File: src/rtl/dmem_pkg.sv
// dmem_pkg: shared types and constants for the data-memory arbiter
//   state_t    - arbiter FSM state encoding
//   PORT_CORE  - port id of the core load/store unit
//   PORT_DMA   - port id of the DMA/debug master
//   WORD_BYTES - access size in bytes; WORD_LSB is its alignment bit count
package dmem_pkg;
   typedef enum logic [1:0] {
      S_IDLE   = 2'd0,
      S_ACCESS = 2'd1,
      S_RESP   = 2'd2
   } state_t;
   localparam logic PORT_CORE  = 1'b0;
   localparam logic PORT_DMA   = 1'b1;
   localparam int   WORD_BYTES = 4;
   localparam int   WORD_LSB   = $clog2(WORD_BYTES);
endpackage

File: src/rtl/dmem_bounds_check.sv
// dmem_bounds_check: combinational fault test of one word access against a capability window
//   addr  - byte address of the access
//   base  - inclusive window start
//   limit - exclusive window end
//   fault - misaligned, below base, or running past limit
module dmem_bounds_check
   import dmem_pkg::*;
#(
   parameter int ADDR_W = 32
) (
   input  logic [ADDR_W-1:0] addr,
   input  logic [ADDR_W-1:0] base,
   input  logic [ADDR_W-1:0] limit,
   output logic              fault
);
   // One extra bit so an access at the top of the address space cannot wrap to pass.
   logic [ADDR_W:0] end_addr;
   assign end_addr = {1'b0, addr} + (ADDR_W + 1)'(WORD_BYTES);
   assign fault = |addr[WORD_LSB-1:0] || addr < base || end_addr > {1'b0, limit};
endmodule

File: src/rtl/dmem_arbiter.sv
// dmem_arbiter: two-port round-robin arbiter in front of a single-ported DataMemory
//   req_*          - per-port request channel (valid/ready, we, addr, wdata); port 0 core, port 1 DMA
//   resp_*         - per-port response channel (valid/ready, rdata, err)
//   bnd_base/limit - per-port capability window [base, limit)
//   mem_*          - one-cycle DataMemory strobes, address, write data, combinational read data
//   busy           - high while a transaction is in flight
module dmem_arbiter
   import dmem_pkg::*;
#(
   parameter int ADDR_W = 32,
   parameter int DATA_W = 32
) (
   input  logic                   clk,
   input  logic                   rst_n,
   input  logic [1:0]             req_valid,
   input  logic [1:0]             req_we,
   input  logic [1:0][ADDR_W-1:0] req_addr,
   input  logic [1:0][DATA_W-1:0] req_wdata,
   output logic [1:0]             req_ready,
   output logic [1:0]             resp_valid,
   input  logic [1:0]             resp_ready,
   output logic [1:0][DATA_W-1:0] resp_rdata,
   output logic [1:0]             resp_err,
   input  logic [1:0][ADDR_W-1:0] bnd_base,
   input  logic [1:0][ADDR_W-1:0] bnd_limit,
   output logic                   mem_re,
   output logic                   mem_we,
   output logic [ADDR_W-1:0]      mem_addr,
   output logic [DATA_W-1:0]      mem_wdata,
   input  logic [DATA_W-1:0]      mem_rdata,
   output logic                   busy
);
   state_t            state, state_nxt;
   logic              last_grant, win, accept, fault;
   logic              port_q, we_q, fault_q;
   logic [ADDR_W-1:0] addr_q;
   logic [DATA_W-1:0] wdata_q, rdata_q;

   // On contention the port not granted last wins; otherwise the lone valid port.
   assign win = &req_valid ? ~last_grant : req_valid[1];
   // rst_n keeps req_ready low while reset is held even though the FSM sits in IDLE.
   assign accept = rst_n && state == S_IDLE && |req_valid;

   dmem_bounds_check #(.ADDR_W(ADDR_W)) u_bounds (
      .addr  (req_addr[win]),
      .base  (bnd_base[win]),
      .limit (bnd_limit[win]),
      .fault (fault)
   );

   always_ff @(posedge clk or negedge rst_n)
      if (!rst_n) state <= S_IDLE;
      else state <= state_nxt;

   always_comb
      state_nxt = state == S_IDLE   ? (accept ? S_ACCESS : S_IDLE) :
                  state == S_ACCESS ? S_RESP :
                  state == S_RESP && !resp_ready[port_q] ? S_RESP : S_IDLE;

   always_comb begin
      req_ready     = {2{accept}} & {win, ~win};
      mem_re        = state == S_ACCESS && !we_q && !fault_q;
      mem_we        = state == S_ACCESS && we_q && !fault_q;
      resp_valid    = {2{state == S_RESP}} & {port_q, ~port_q};
      resp_rdata[0] = resp_valid[0] ? rdata_q : '0;
      resp_rdata[1] = resp_valid[1] ? rdata_q : '0;
      resp_err      = {2{fault_q}} & resp_valid;
      busy          = state != S_IDLE;
   end

   assign mem_addr  = addr_q;
   assign mem_wdata = wdata_q;

   // Stores and faulted accesses leave the response data at zero.
   always_ff @(posedge clk or negedge rst_n)
      if (!rst_n) begin
         last_grant <= PORT_DMA;
         port_q     <= PORT_CORE;
         we_q       <= 1'b0;
         fault_q    <= 1'b0;
         addr_q     <= '0;
         wdata_q    <= '0;
         rdata_q    <= '0;
      end else if (accept) begin
         last_grant <= win;
         port_q     <= win;
         we_q       <= req_we[win];
         fault_q    <= fault;
         addr_q     <= req_addr[win];
         wdata_q    <= req_wdata[win];
         rdata_q    <= '0;
      end else if (state == S_ACCESS)
         rdata_q <= mem_re ? mem_rdata : '0;
endmodule

File: config.mk
export PLATFORM = ihp-sg13g2
export DESIGN_NAME = dmem_arbiter
export DESIGN_NICKNAME = d
export VERILOG_FILES = /design/src/rtl/dmem_pkg.sv /design/src/rtl/dmem_bounds_check.sv /design/src/rtl/dmem_arbiter.sv
export SDC_FILE = /design/constraint.sdc
export NUM_CORES = 1
export LEC_CHECK = 0
export ABC_AREA = 0
export BUFFER_PORTS_ARGS = -buffer_cell sg13g2_buf_2
export CORE_ASPECT_RATIO = 1.75
export CORE_MARGIN = 25
export CORE_UTILIZATION = 52
export CTS_BUF_LIST = sg13g2_buf_8
export DETAILED_ROUTE_END_ITERATION = 10
export PLACE_DENSITY = 0.89
export SETUP_SLACK_MARGIN = 0.3
export SLEW_MARGIN = 20
export SYNTH_ARGS = -nofsm -noshare
export SYNTH_HDL_FRONTEND = slang
export SYNTH_SLANG_ARGS = --single-unit
File: constraint.sdc
create_clock -name clk -period 2.9 [get_ports clk]
set_clock_uncertainty 0.1 [all_clocks]
set_input_delay 0.29 -clock clk [delete_from_list [all_inputs] [get_ports clk]]
set_output_delay 0.29 -clock clk [all_outputs]
set_load 0.05 [all_outputs]
; Yosys cells after proc, flatten, opt, wreduce, memory -nomap -nowiden
; Cells that the tools add are included.
[totals]
ff_bits = 102
inputBits = 296
output_inout_bits = 137
wordCells = 61
[op_classes]
n_addsub = 1
order_cmp = 4
eq_ne = 2
mux = 22
n_bitwise = 6
n_reduce_logical = 18
[ops]
columns = operator, count
row1 = $mux W32, 13
row2 = $add A32 B3 Y33 const B, 1
row3 = $gt A33 B32 Y1, 1
row4 = $lt A32 B32 Y1, 1
row5 = $logic_and A1 B1 Y1, 7
row6 = $and A2 B2 Y2, 3
row7 = $mux W1, 6
row8 = $mux W2, 3
row9 = $lt A1 B2 Y1 const B, 2
row10 = $reduce_bool A2 Y1, 2
row11 = $reduce_or A2 Y1, 2
row12 = $logic_not A1 Y1, 3
row13 = $not A1 Y1, 3
row14 = $eq A2 B1 Y1 const B, 1
row15 = $eq A2 B2 Y1 const B, 1
row16 = $logic_not A2 Y1, 1
row17 = $logic_or A1 B1 Y1, 2
row18 = $reduce_and A2 Y1, 1

; Logic depth before layout (Yosys ltp)
; Gate-level depths: netlist of run 1.
[depth]
ltp_word = 7
ltp_mapped = 16
depth_no_buf = 11

; Cells and area by module
; From an unflattened synthesis of run 1, not the netlist that was laid out.
[unflattened]
hier_cells = 980
area_unflattened_um2 = 15319.3
[by_module_without_submodules]
columns = module, n_inst, cells_per_inst, area_each_um2, seq_area_each_um2
row1 = dmem_arbiter, 1, 488, 10607.6, 4996.9
row2 = dmem_bounds_check, 1, 492, 4711.7, 0.0

; Worst setup path before layout of run 1
; Ideal clock, no wire load.
[synth_path]
kind = input-to-reg
from = input port req_valid[1]
to = register fault_q
setup_time_ps = 138
t_arrival_ps = 2082
required_time_ps = 2662
slack_ps = 580
path_stages = 14
n_path_buf = 3
path_cell_list = buf_4 -> inv_1 -> nor2_1 -> buf_4 -> mux2_1 -> buf_1 -> nor4_2 -> nand2b_1 -> nand4_1 -> or4_1 -> nor4_2 -> nand4_1 -> nor2b_1 -> a221oi_1
[synth_between]
elab_chain_len = 7
elab_cells_between_ends = 16
cone_classes = 1 x add/sub / 2 x order compare / 7 x mux / 6 x reduce/logical
[synth_rtl]
columns = item, line
row1 = from (decl), dmem_arbiter.sv:15  ; input logic [1:0] req_valid,
row2 = $reduce_and A2 Y1, dmem_arbiter.sv:40  ; assign win = &req_valid ? ~last_grant : req_valid[1];
row3 = $mux W1, dmem_arbiter.sv:40
row4 = $mux W32 (on tied branches) (2 in a row), "dmem_arbiter.sv:45, dmem_arbiter.sv:46"
row5 = $add A32 B3 Y33 (tied with other cells), dmem_bounds_check.sv:18  ; assign end_addr = {1'b0, addr} + (ADDR_W + 1)'(WORD_BYTES);
row6 = $gt A33 B32 Y1 / $logic_or A1 B1 Y1 (equally long branches), dmem_bounds_check.sv:19  ; assign fault = |addr[WORD_LSB-1:0] || addr < base || end_addr > {1'b0, limit};
row7 = $logic_or A1 B1 Y1, dmem_bounds_check.sv:19
row8 = to (signal assigned), dmem_arbiter.sv:88  ; fault_q <= fault;
row9 = to (decl), dmem_arbiter.sv:35  ; logic port_q, we_q, fault_q;
; Several ways; a longest one is shown, not always the timed one. The select of a mux whose other input is x is not followed.
; A chain may end at the register's enable or synchronous reset.

; Worst setup path in the final report of run 1
[layout_path]
from = input port req_addr[36] (netlist name)
to = register fault_q
[layout_between]
elab_chain_len = 5
elab_cells_between_ends = 7
cone_classes = 1 x add/sub / 2 x order compare / 2 x mux / 2 x reduce/logical
[layout_rtl]
columns = item, line
row1 = from (decl), dmem_arbiter.sv:17  ; input logic [1:0][ADDR_W-1:0] req_addr,
row2 = $mux W32 (not written as such) (*) (2 in a row), dmem_arbiter.sv:45  ; .addr (req_addr[win]),
row3 = $add A32 B3 Y33 / $lt A32 B32 Y1 (equally long branches), "dmem_bounds_check.sv:18, dmem_bounds_check.sv:19"
row4 = $gt A33 B32 Y1 / $logic_or A1 B1 Y1 (equally long branches), dmem_bounds_check.sv:19
row5 = $logic_or A1 B1 Y1 (*), dmem_bounds_check.sv:19
; Mark *: on every way between the ends. The rest lies on a longest branch, timed or not. The select of a mux whose other input is x is not followed.

==> results of run 1 <==
==> cell families (layout without fill, tap and decap cells) <==
| logic type | after synthesis | count (layout) |
|---|---|---|
| AOI/OAI and AO/OA | 273 | 273 |
| muxes | 129 | 129 |
| DFF | 102 | 102 |
| xor gates and xnor gates | 40 | 40 |
| and+or+nand+nor | 439 | 439 |
| buffers and inverters | 183 | 665 |
==> layout by cell type (no fill, tap or decap), types with 7 or more instances in the layout <==
master and count:
a21o_1 23, a21oi_1 80, a221oi_1 22, a22oi_1 62
and2_1 92, and3_1 10, buf_1 95, buf_2 448
buf_8 17, dfrbpq_1 102, inv_1 105, mux2_1 129
nand2_1 64, nand2b_1 30, nand3_1 32, nand3b_1 7
nand4_1 13, nor2_1 58, nor2b_1 27, nor3_1 52
nor4_1 15, o21ai_1 86, or2_1 13, or3_1 8
or4_1 8, xnor2_1 24, xor2_1 16
==> per-layer routing <==
layer | GRT usage | share of wire | up-vias
Metal5 | 0 | 0.00020 | -
Metal4 | 0.0180 | 0.10 | 8
Metal3 | 0.194 | 0.42 | 658
Metal2 | 0.351 | 0.48 | 4947
Metal1 | - | - | 5114
==> worst paths after layout <==
| path | to | slack (ns) | cells past startpoint |
|---|---|---|---|
| min in group asynchronous | mem_addr[0] | 0.20 | 1 |
| worst min register to register | mem_addr[18] | 0.18 | 2 |
| worst max-delay path | fault_q | 0.47 | 13 |
| max in group asynchronous | mem_wdata[2] | 1.48 | 5 |
| worst min-delay path | rdata_q[4] | 0.15 | 3 |
| worst max register to register | fault_q | 0.48 | 13 |
==> sequential cells by signal, summed over array words and instances, names as in the netlist <==
signal      cells
state           2
port_q          1
we_q            1
mem_addr       32
mem_wdata      32
fault_q         1
last_grant      1
rdata_q        32
==> final cells by class <==
cell class                      instances  area [um2]
Sequential cell                       102        5000
Clock buffer                           17         401
Multi-Input combinational cell        881        9740
Fill cell                            1557       10100
Timing Repair Buffer                  543        4750
Inverter                               95         517
Clock inverter                         10        54.4
==> power breakdown <==
| group | switching (mW) | total [mW] | internal, mW |
|---|---|---|---|
| logic | 1.84 | 2.84 | 1.01 |
| clock network | 0.353 | 0.791 | 0.438 |
| registers | 0.174 | 2.74 | 2.57 |
==> synthesized netlist by cell type (23+ instances only) <==
master	count	area [um2]
nor3_1	52	472
dfrbpq_1	102	5000
a21oi_1	80	726
nand3_1	32	290
inv_1	95	517
nand2b_1	30	272
nand2_1	64	464
nor2_1	58	421
and2_1	92	835
xnor2_1	24	348
mux2_1	129	2340
a21o_1	23	292
o21ai_1	86	780
a22oi_1	62	673
nor2b_1	27	245
buf_1	61	443
==> worst reg2reg max path: cells and delay by family, from the launching register on <==
family / cells / stage delay (ns)
and+or+nand+nor: 8 / 1.28
buffers and inverters: 2 / 0.30
AOI/OAI and AO/OA: 3 / 0.41
DFF: 1 / 0.20
==> per-stage QoR <==
step / hold slack (ns) / setup slack [ns]
6_report: 0.152 / 0.466
4_1_cts: 0.130 / 0.461
3_3_place_gp: 0.170 / 0.340
2_1_floorplan: 0.178 / 0.580
5_1_grt: 0.126 / 0.303
3_5_place_dp: 0.175 / 0.262
==> what timing repair did <==
item	4_1_cts	5_1_grt
setup buffers	0	2
resized for setup	0	3
endpoints found under the setup margin	0	1
==> flow_summary_export.csv, run 1 <==
group,metric,value,unit
sta,finalSetupTns,0,ns
grt,grt_overflow_total,0,
drt,drc,0,
sta,relSlewSlack,0.785,
logic_synthesis,synth-compound-area-share,0.174,
sta,finalSetupViolCount,0,
drt,dr.pass1.iters,5,
drt,drtAntennaViolNets,0,
logic_synthesis,syn-instance-count,1166,
power_and_ir_drop,p_total,6.38,mW
floorplanning,die_y,283,um
min_path,hp-class,"in2reg",
critical_path,crit_start,"req_addr[36]",
logic_synthesis,synth.area.mux_share,0.146,
cells_and_area,drive_gt1_frac,0.285,
power_and_ir_drop,ir_worst_vdd,4840,uV
logic_synthesis,synth_area,0.0161,mm2
critical_path,critPathCaptureType,"flip-flop",
floorplanning,die_area,0.0517,mm2
sta,hold_viol_final,0,
drt,wl_metal4,5500,um
clocking,htreeDepth,4,
flow_run,maxCapViolCount,0,
grt,track_usage,0.136,
logic_synthesis,synthSimpleGateAreaFrac,0.250,
logic_synthesis,yosysWarnings,1,
clocking,clk_pin_slew,0.04,ns
cells_and_area,antennaDiodeCount,0,
sta,fmax,411,MHz
power_and_ir_drop,p_leak,763,nW
cells_and_area,area_growth,27.2,%
drt,drt-metal2-wl,26400,um
sta,worst-slew-pin-transition,0.540,ns
floorplanning,pin_count,433,
sta,period_share,0.839,
critical_path,path_buf_inv,2,
critical_path,crit_chain,"buf_2 > and3_1 > and3_1 > a22oi_1 > buf_1 > nor4_2 > nand2b_1 > nand4_1 > or4_1 > nor4_2 > nand4_1 > nor2b_1 > a221oi_1",
floorplanning,core_area,0.0305,mm2
logic_synthesis,ys_ff_latch,102,
floorplanning,initial_utilization,0.526,
clocking,root_buffer,"buf_8",
clocking,postCtsHoldBufs,0,
drt,wl_per_cell,33.1,um
sta,final_max_slew_viol_count,0,
critical_path,r2r_start,"last_grant",
grt,grt_max_degree,17,
critical_path,path_delay_family,"simple AND/OR/NAND/NOR gates",
critical_path,slowest_delay,0.26,ns
placed_design,gp_congestion,0.641,
placed_design,port_buffers,432,
drt,drt_iter0_drc,1077,
floorplanning,tap_cells,0,
floorplanning,row_count,61,
grt,grt_pass1_wl,77600,um
critical_path,crit_slowest_cell,"nor4_2",
logic_synthesis,synthFlopType,"dfrbpq_1",
placed_design,dp_cells,1619,
power_and_ir_drop,p_per_area,312,mW/mm2
critical_path,startpoint_type,"input port",
min_path,hold_start,"mem_rdata[4]",
sta,period_needed,2.43,ns
clocking,cts_sinks,102,
drt,dr_wl_metal3,22700,um
logic_synthesis,synth_nets,1462,
logic_synthesis,synth_comb_area_leader,"simple AND/OR/NAND/NOR gates",
logic_synthesis,yosysSeqAreaShare,0.311,
cells_and_area,final_util,0.670,
clocking,cts_buffers,17,
clocking,insertion_delay,0.22,ns
logic_synthesis,synthXorXnorAreaFrac,0.0361,
clocking,ctsLongestPathBuffers,2,
sta,rsz0062_at_grt,"false",
critical_path,path_max_fanout,8,
status,violations,"fanout limit",
clocking,tritoncts,"built",
cells_and_area,final_cell_area,0.0205,mm2
critical_path,required,2.89,ns
drt,drt-total-wl,54500,um
drt,vias_per_cell,6.51,
placed_design,postPlaceCellArea,0.0200,mm2
logic_synthesis,avgSynthCellArea,13.8,um2
cells_and_area,fin_cells,1648,
critical_path,path_class,"in2reg",
sta,drv_fanout,1,
logic_synthesis,synth.distinct_cells,31,
floorplanning,dieWidth,183,um
grt,antenna_found_initial,0,
drt,vias,10700,
status,status,"finished, violations left",
cells_and_area,final_nets,1936,
critical_path,critPathArrivalTime,2.42,ns
grt,first_global_vias,9933,
placed_design,dp_hpwl,48000,um
Note: power is estimated with default switching activity, not from simulation.
==> run 2: changes to the inputs <==
--- a/config.mk
+++ b/config.mk
@@ -5,14 +5,14 @@
 export SDC_FILE = /design/constraint.sdc
 export NUM_CORES = 1
 export LEC_CHECK = 0
-export ABC_AREA = 0
+export ABC_AREA = 1
 export BUFFER_PORTS_ARGS = -buffer_cell sg13g2_buf_2
 export CORE_ASPECT_RATIO = 1.75
 export CORE_MARGIN = 25
-export CORE_UTILIZATION = 52
+export CORE_UTILIZATION = 45
 export CTS_BUF_LIST = sg13g2_buf_8
 export DETAILED_ROUTE_END_ITERATION = 10
-export PLACE_DENSITY = 0.89
+export PLACE_DENSITY = 0.85
 export SETUP_SLACK_MARGIN = 0.3
 export SLEW_MARGIN = 20
 export SYNTH_ARGS = -nofsm -noshare
==> constraint.sdc (replaced) <==
create_clock -name clk -period 2.05 [get_ports clk]
set_clock_uncertainty 0.1 [all_clocks]
set_input_delay 0.205 -clock clk [delete_from_list [all_inputs] [get_ports clk]]
set_output_delay 0.205 -clock clk [all_outputs]
set_load 0.05 [all_outputs]
==> flow_summary_export.csv, run 2 <==
group,metric,value,unit
status,status,"finished, violations left",
status,violations,"fanout limit, setup timing",
drt,drt_iter0_drc,698,
critical_path,crit_slowest_cell,"nand4_1",
sta,period_needed,2.94,ns
clocking,clk_pin_slew,0.04,ns
power_and_ir_drop,ir_worst_vdd,22000,uV
drt,drtAntennaViolNets,0,
logic_synthesis,synth.distinct_cells,31,
clocking,cts_buffers,17,
clocking,htreeDepth,4,
clocking,root_buffer,"buf_8",
logic_synthesis,synth_most_common_cell,"nand2_1",
logic_synthesis,synth_top_area_share,0.366,
logic_synthesis,ys_ff_latch,102,
power_and_ir_drop,p_leak,741,nW
clocking,tritoncts,"built",
power_and_ir_drop,combPwrFrac,0.441,
critical_path,r2r_start,"last_grant",
logic_synthesis,synthFlopType,"dfrbpq_1",
critical_path,cp_common_cell,"nand2_2",
logic_synthesis,synthSimpleGateAreaFrac,0.368,
drt,wl_per_cell,25.9,um
cells_and_area,area_growth,45.6,%
cells_and_area,final_util,0.668,
critical_path,path_class,"reg2reg",
power_and_ir_drop,power_frac_seq,0.427,
drt,vias_per_cell,5.51,
floorplanning,die_y,280,um
critical_path,rrSetupSlack,-0.89,ns
floorplanning,core_area,0.0297,mm2
sta,rsz0062_at_grt,"true",
cells_and_area,mostFrequentLayoutCells,"buf_2, buf_1, nand2_1, inv_1, nor2_1",
logic_synthesis,yosysWarnings,1,
critical_path,path_max_fanout,8,
grt,antenna_found_initial,0,
clocking,cts_sinks,102,
drt,vias,10200,
critical_path,startpoint_type,"flip-flop",
cells_and_area,final_nets,2133,
logic_synthesis,syn-instance-count,1166,
placed_design,dp_hpwl,41700,um
drt,drc,0,
floorplanning,initial_utilization,0.459,
logic_synthesis,avgSynthCellArea,11.7,um2
critical_path,critPathArrivalTime,2.96,ns
logic_synthesis,synth-compound-area-share,0.151,
critical_path,r2r_end,"fault_q",
critical_path,critPathCaptureType,"flip-flop",
logic_synthesis,synth_area,0.0136,mm2
sta,finalSetupTns,-0.886,ns
grt,grt_max_degree,17,
min_path,holdPathStages,3,
grt,first_global_vias,9418,
cells_and_area,antennaDiodeCount,0,
placed_design,gp_congestion,0.641,
sta,finalSetupViolCount,1,
sta,period_share,1.43,
floorplanning,die_area,0.0509,mm2
cells_and_area,drive_gt1_frac,0.276,
flow_run,maxCapViolCount,0,
logic_synthesis,post-synth-top-area-cell,"dfrbpq_1",
logic_synthesis,yosys-top-cells-count,"nand2_1, nor2_1, inv_1",
min_path,hp-class,"in2reg",
sta,hold_viol_final,0,
logic_synthesis,yosysSeqAreaShare,0.366,
min_path,hold_start,"req_wdata[8]",
drt,drt-metal2-wl,24900,um
drt,dr_wl_metal3,20300,um
critical_path,required,2.07,ns
sta,final_max_slew_viol_count,0,
min_path,min_to,"mem_wdata[8]",
grt,grt_pass1_wl,68900,um
critical_path,path_delay_family,"simple AND/OR/NAND/NOR gates",
sta,fmax,341,MHz
drt,dr.pass1.iters,5,
logic_synthesis,ys_top_cells_by_area,"dfrbpq_1, nand2_1, o21ai_1",
critical_path,slowest_delay,0.20,ns
grt,track_usage,0.121,
floorplanning,row_count,60,
power_and_ir_drop,p_total,8.85,mW
clocking,insertion_delay,0.24,ns
floorplanning,tap_cells,0,
power_and_ir_drop,clkPwrFrac,0.131,
drt,drt-total-wl,47700,um
logic_synthesis,synthXorXnorAreaFrac,0.00745,
grt,grt_overflow_total,0,
sta,drv_fanout,1,
drt,wl_metal4,2480,um
floorplanning,dieWidth,182,um
clocking,ctsLongestPathBuffers,2,
logic_synthesis,synth_comb_area_leader,"simple AND/OR/NAND/NOR gates",
sta,holdWs,0.0496,ns
logic_synthesis,synth_nets,1462,
power_and_ir_drop,p_sw,3.33,mW
floorplanning,pin_count,433,
power_and_ir_drop,p_per_area,446,mW/mm2
power_and_ir_drop,p_int,5.51,mW
power_and_ir_drop,switching_share,0.377,
sta,fin_ws,-0.886,ns
cells_and_area,final_common_cell,"buf_2",
placed_design,port_buffers,432,
logic_synthesis,synth.area.mux_share,0.0106,
critical_path,reg2regPathDepth,26,
critical_path,path_buf_inv,7,
sta,worst-slew-pin-transition,0.355,ns
sta,relSlewSlack,0.859,
[run 2: changes by cell type after synthesis, moves of 22 or more]
cell,delta
nand3_1,+29
nor2_1,+99
inv_1,+53
a221oi_1,-22
a22oi_1,-42
nand2_1,+160
o21ai_1,+54
a21o_1,-23
and2_1,-90
mux2_1,-121
nand2b_1,+76
nor3_1,-42
[run 2: worst reg2reg max path, stage delays in order (launching register included)]
cell and delay [ns]:
dfrbpq_2 0.19, inv_4 0.03, nand2_2 0.05, nand2_2 0.07, buf_8 0.10, buf_8 0.07, buf_4 0.10, buf_1 0.07
o21ai_1 0.08, inv_1 0.07, nand4_1 0.17, nor3_2 0.14, nand4_1 0.20, nor3_2 0.14, nand4_1 0.14, buf_4 0.12
nor3_2 0.14, nand3_1 0.16, nor2_2 0.09, nand3_1 0.12, nand2b_2 0.15, nand2_2 0.04, nor2b_1 0.04, a21oi_1 0.08
nand2_1 0.08, nand2_2 0.04, a21oi_2 0.05
[run 2: logic make-up after synthesis]
kind of cell | count (synthesis)
buffers and inverters | 211
AND/OR/NAND/NOR | 616
AO/OA/AOI/OAI | 222
XOR/XNOR | 7
multiplexers | 8
flip-flops | 102
[run 2: cell type report]
| type | count | area [um2] |
|---|---|---|
| repair buffers | 713 | 6230 |
| multi-input cells | 853 | 7350 |
| flip-flops and latches | 102 | 5000 |
| clock buffers | 17 | 401 |
| fillers | 1601 | 9860 |
| inverters | 150 | 827 |
| clock inverters | 10 | 54.4 |
[run 2: power by group through the flow]
stage,sequential [mW],clock (mW),combinational (mW)
6_report,3.78,1.16,3.91
5_1_grt,3.83,1.25,4.23
4_1_cts,3.78,1.18,3.85
3_5_place_dp,3.80,0,3.81
3_3_place_gp,3.78,0,3.72
2_1_floorplan,4.69,0,1.44
[run 2: repair_timing]
item | CTS | global route
gates resized for setup | 22 | 26
hold buffers | 0 | 0
pin swaps | 3 | 3
setup endpoints to repair | 8 | 30
setup buffers | 2 | 3
[run 2: routing by layer]
metal   GRT usage  part of all wire
Metal3      0.180              0.43
Metal5          0           0.00021
Metal2      0.320              0.52
Metal4    0.00258             0.052
[run 2: worst max-delay path by stage]
stage | from | to | slack (ns) | cells past startpoint
6_report | last_grant | fault_q | -0.89 | 26
5_1_grt | last_grant | fault_q | -1.17 | 27
4_1_cts | last_grant | fault_q | -0.88 | 26
3_5_place_dp | req_valid[0] | fault_q | -1.06 | 26
3_3_place_gp | req_valid[0] | fault_q | -0.79 | 21
2_1_floorplan | req_valid[1] | fault_q | -0.65 | 23
[run 2: metrics by stage]
step	cell area (um2)	setup WS [ns]	cells
2_1_floorplan	13700	-0.651	1166
3_3_place_gp	19100	-0.788	1812
3_5_place_dp	19100	-1.06	1813
4_1_cts	19700	-0.880	1842
5_1_grt	19900	-1.17	1845
6_report	19900	-0.886	1845
==> run 3: changes to the inputs <==
--- a/config.mk
+++ b/config.mk
@@ -6,9 +6,8 @@
 export NUM_CORES = 1
 export LEC_CHECK = 0
 export ABC_AREA = 1
-export BUFFER_PORTS_ARGS = -buffer_cell sg13g2_buf_2
+export BUFFER_PORTS_ARGS = -buffer_cell sg13g2_buf_4
 export CORE_ASPECT_RATIO = 1.75
-export CORE_MARGIN = 25
 export CORE_UTILIZATION = 45
 export CTS_BUF_LIST = sg13g2_buf_8
 export DETAILED_ROUTE_END_ITERATION = 10
==> flow_summary_export.csv, run 3 (same netlist as run 2, synthesis figures left out) <==
group,metric,value,unit
status,status,"finished, violations left",
status,violations,"fanout limit, setup timing",
clocking,tritoncts,"built",
drt,drt-total-wl,47400,um
drt,wl_per_cell,25.8,um
critical_path,required,2.06,ns
clocking,ctsLongestPathBuffers,2,
floorplanning,pin_count,433,
drt,drc,0,
placed_design,dp_hpwl,41300,um
cells_and_area,drive_gt1_frac,0.280,
power_and_ir_drop,ir_worst_vdd,9830,uV
grt,grt_max_degree,17,
power_and_ir_drop,p_leak,667,nW
power_and_ir_drop,clkPwrFrac,0.127,
drt,vias_per_cell,5.51,
floorplanning,core_area,0.0297,mm2
cells_and_area,area_growth,61.7,%
floorplanning,row_count,60,
cells_and_area,fillers,1423,
sta,rsz0062_at_grt,"true",
sta,period_needed,2.98,ns
power_and_ir_drop,power_frac_seq,0.413,
grt,antenna_found_initial,0,
floorplanning,tap_cells,0,
power_and_ir_drop,p_int,5.85,mW
sta,fin_ws,-0.932,ns
cells_and_area,antennaDiodeCount,0,
critical_path,critPathCaptureType,"flip-flop",
cells_and_area,regArea,0.00500,mm2
sta,finalSetupViolCount,1,
drt,dr.pass1.iters,5,
power_and_ir_drop,switching_share,0.366,
floorplanning,dieWidth,167,um
cells_and_area,mostFrequentLayoutCells,"buf_4, buf_1, nand2_1, inv_1, nor2_1",
cells_and_area,final_common_cell,"buf_4",
clocking,cts_sinks,102,
drt,drt-metal2-wl,24400,um
cells_and_area,fin_cells,1833,
clocking,clk_pin_slew,0.04,ns
grt,first_global_vias,9606,
power_and_ir_drop,p_sw,3.37,mW
placed_design,gp_congestion,0.652,
critical_path,startpoint_type,"flip-flop",
min_path,hp-class,"in2reg",
grt,grt_pass1_wl,69400,um
power_and_ir_drop,p_per_area,418,mW/mm2
drt,dr_wl_metal3,20300,um
cells_and_area,final_nets,2121,
sta,final_max_slew_viol_count,0,
cells_and_area,final_util,0.742,
clocking,cts_buffers,17,
grt,grt_overflow_total,0,
sta,hold_viol_final,0,
sta,relSlewSlack,0.853,
drt,wl_metal4,2590,um
min_path,holdPathStages,3,
sta,period_share,1.45,
sta,worst-slew-pin-transition,0.369,ns
floorplanning,die_area,0.0442,mm2
drt,drt_iter0_drc,699,
critical_path,critPathArrivalTime,2.99,ns
critical_path,path_class,"reg2reg",
drt,drtAntennaViolNets,0,
placed_design,port_buffers,432,
clocking,htreeDepth,4,
sta,fmax,335,MHz
grt,track_usage,0.141,
critical_path,path_max_fanout,8,
drt,vias,10100,
clocking,root_buffer,"buf_8",
floorplanning,die_y,265,um
power_and_ir_drop,combPwrFrac,0.461,
sta,drv_fanout,1,
critical_path,reg2regPathDepth,25,
flow_run,maxCapViolCount,0,
placed_design,dp_cells,1795,
cells_and_area,multiInputGateArea,0.00738,mm2
floorplanning,initial_utilization,0.459,
clocking,insertion_delay,0.23,ns
run 3: changes by cell type in the layout (fill, tap and decap cells not counted):
cell / before / now
inv_2: 3 / 5
nand2_2: 7 / 13
buf_2: 445 / 13
nor3_2: 6 / 8
nor3_1: 10 / 8
buf_8: 30 / 24
nor2_2: 5 / 6
buf_4: 5 / 437
inv_1: 156 / 154
nand2_1: 224 / 218
nand2b_1: 105 / 106
nor2_1: 153 / 152
buf_1: 250 / 244
nand2b_2: 3 / 2
run 3: worst max-delay path, stage by stage, from the launching register on:
cell and delay (ns):
dfrbpq_2 0.19, inv_4 0.03, nand2_2 0.04, nand2_2 0.06
buf_8 0.09, buf_8 0.09, o21ai_1 0.12, inv_2 0.05
nor3_2 0.11, nand4_1 0.18, nor3_2 0.15, nand4_1 0.19
nor3_2 0.18, buf_1 0.11, nand3_1 0.09, nor2_1 0.15
nand3_1 0.13, nor2_1 0.09, xnor2_1 0.13, xnor2_1 0.16
nand2_2 0.09, nor3_2 0.10, nand2_1 0.07, nand2_1 0.04
nand2_2 0.05, a21oi_2 0.05
run 3: what timing repair did:
action,4_1_cts,5_1_grt
hold buffers,0,0
setup buffers,2,9
endpoints found under the setup margin,12,25
hold endpoints to repair,0,0
resized for setup,16,20
pin swaps,1,18
run 3: path summary, 6_finish.rpt:
kind | endpoint | slack, ns | startpoint
max reg2reg | fault_q | -0.93 | last_grant
min reg2reg | rdata_q[13] | 0.19 | rdata_q[13]
max in group asynchronous | rdata_q[22] | 0.79 | rst_n
max | fault_q | -0.93 | last_grant
min in group asynchronous | mem_wdata[13] | 0.08 | rst_n
min | mem_wdata[29] | 0.04 | req_wdata[29]
run 3: per-layer routing:
layer | part of all wire | up-vias | track usage
Metal1 | - | 5125 | -
Metal2 | 0.52 | 4589 | 0.377
Metal3 | 0.43 | 393 | 0.207
Metal4 | 0.055 | 0 | 0.00282
Metal5 | 0 | - | 0
run 3: power by group through the flow:
stage | Sequential, mW | Clock [mW] | Combinational, mW
finish | 3.81 | 1.17 | 4.25
floorplan | 4.69 | 0 | 1.44
global route | 3.86 | 1.25 | 4.56
global placement | 3.81 | 0 | 4.08
detailed placement | 3.82 | 0 | 4.17
CTS | 3.81 | 1.18 | 4.20
run 3: cell type report:
type / instances / area share
clock inverters: 10 / 0.00247
inverters: 150 / 0.0377
clock buffers: 17 / 0.0182
repair buffers: 701 / 0.381
multi-input cells: 853 / 0.335
flip-flops and latches: 102 / 0.227
run 3: stage by stage:
step	hold slack, ns	area [um2]	TNS [ns]	setup slack [ns]	total power, mW
CTS	0.0217	21900	-0.753	-0.753	9.19
finish	0.0421	22100	-0.932	-0.932	9.23
floorplan	0.168	13700	-0.651	-0.651	6.13
global route	0.0143	22100	-1.13	-1.13	9.67
detailed placement	0.185	21400	-1.63	-0.904	7.99
global placement	0.182	21400	-1.27	-0.817	7.89
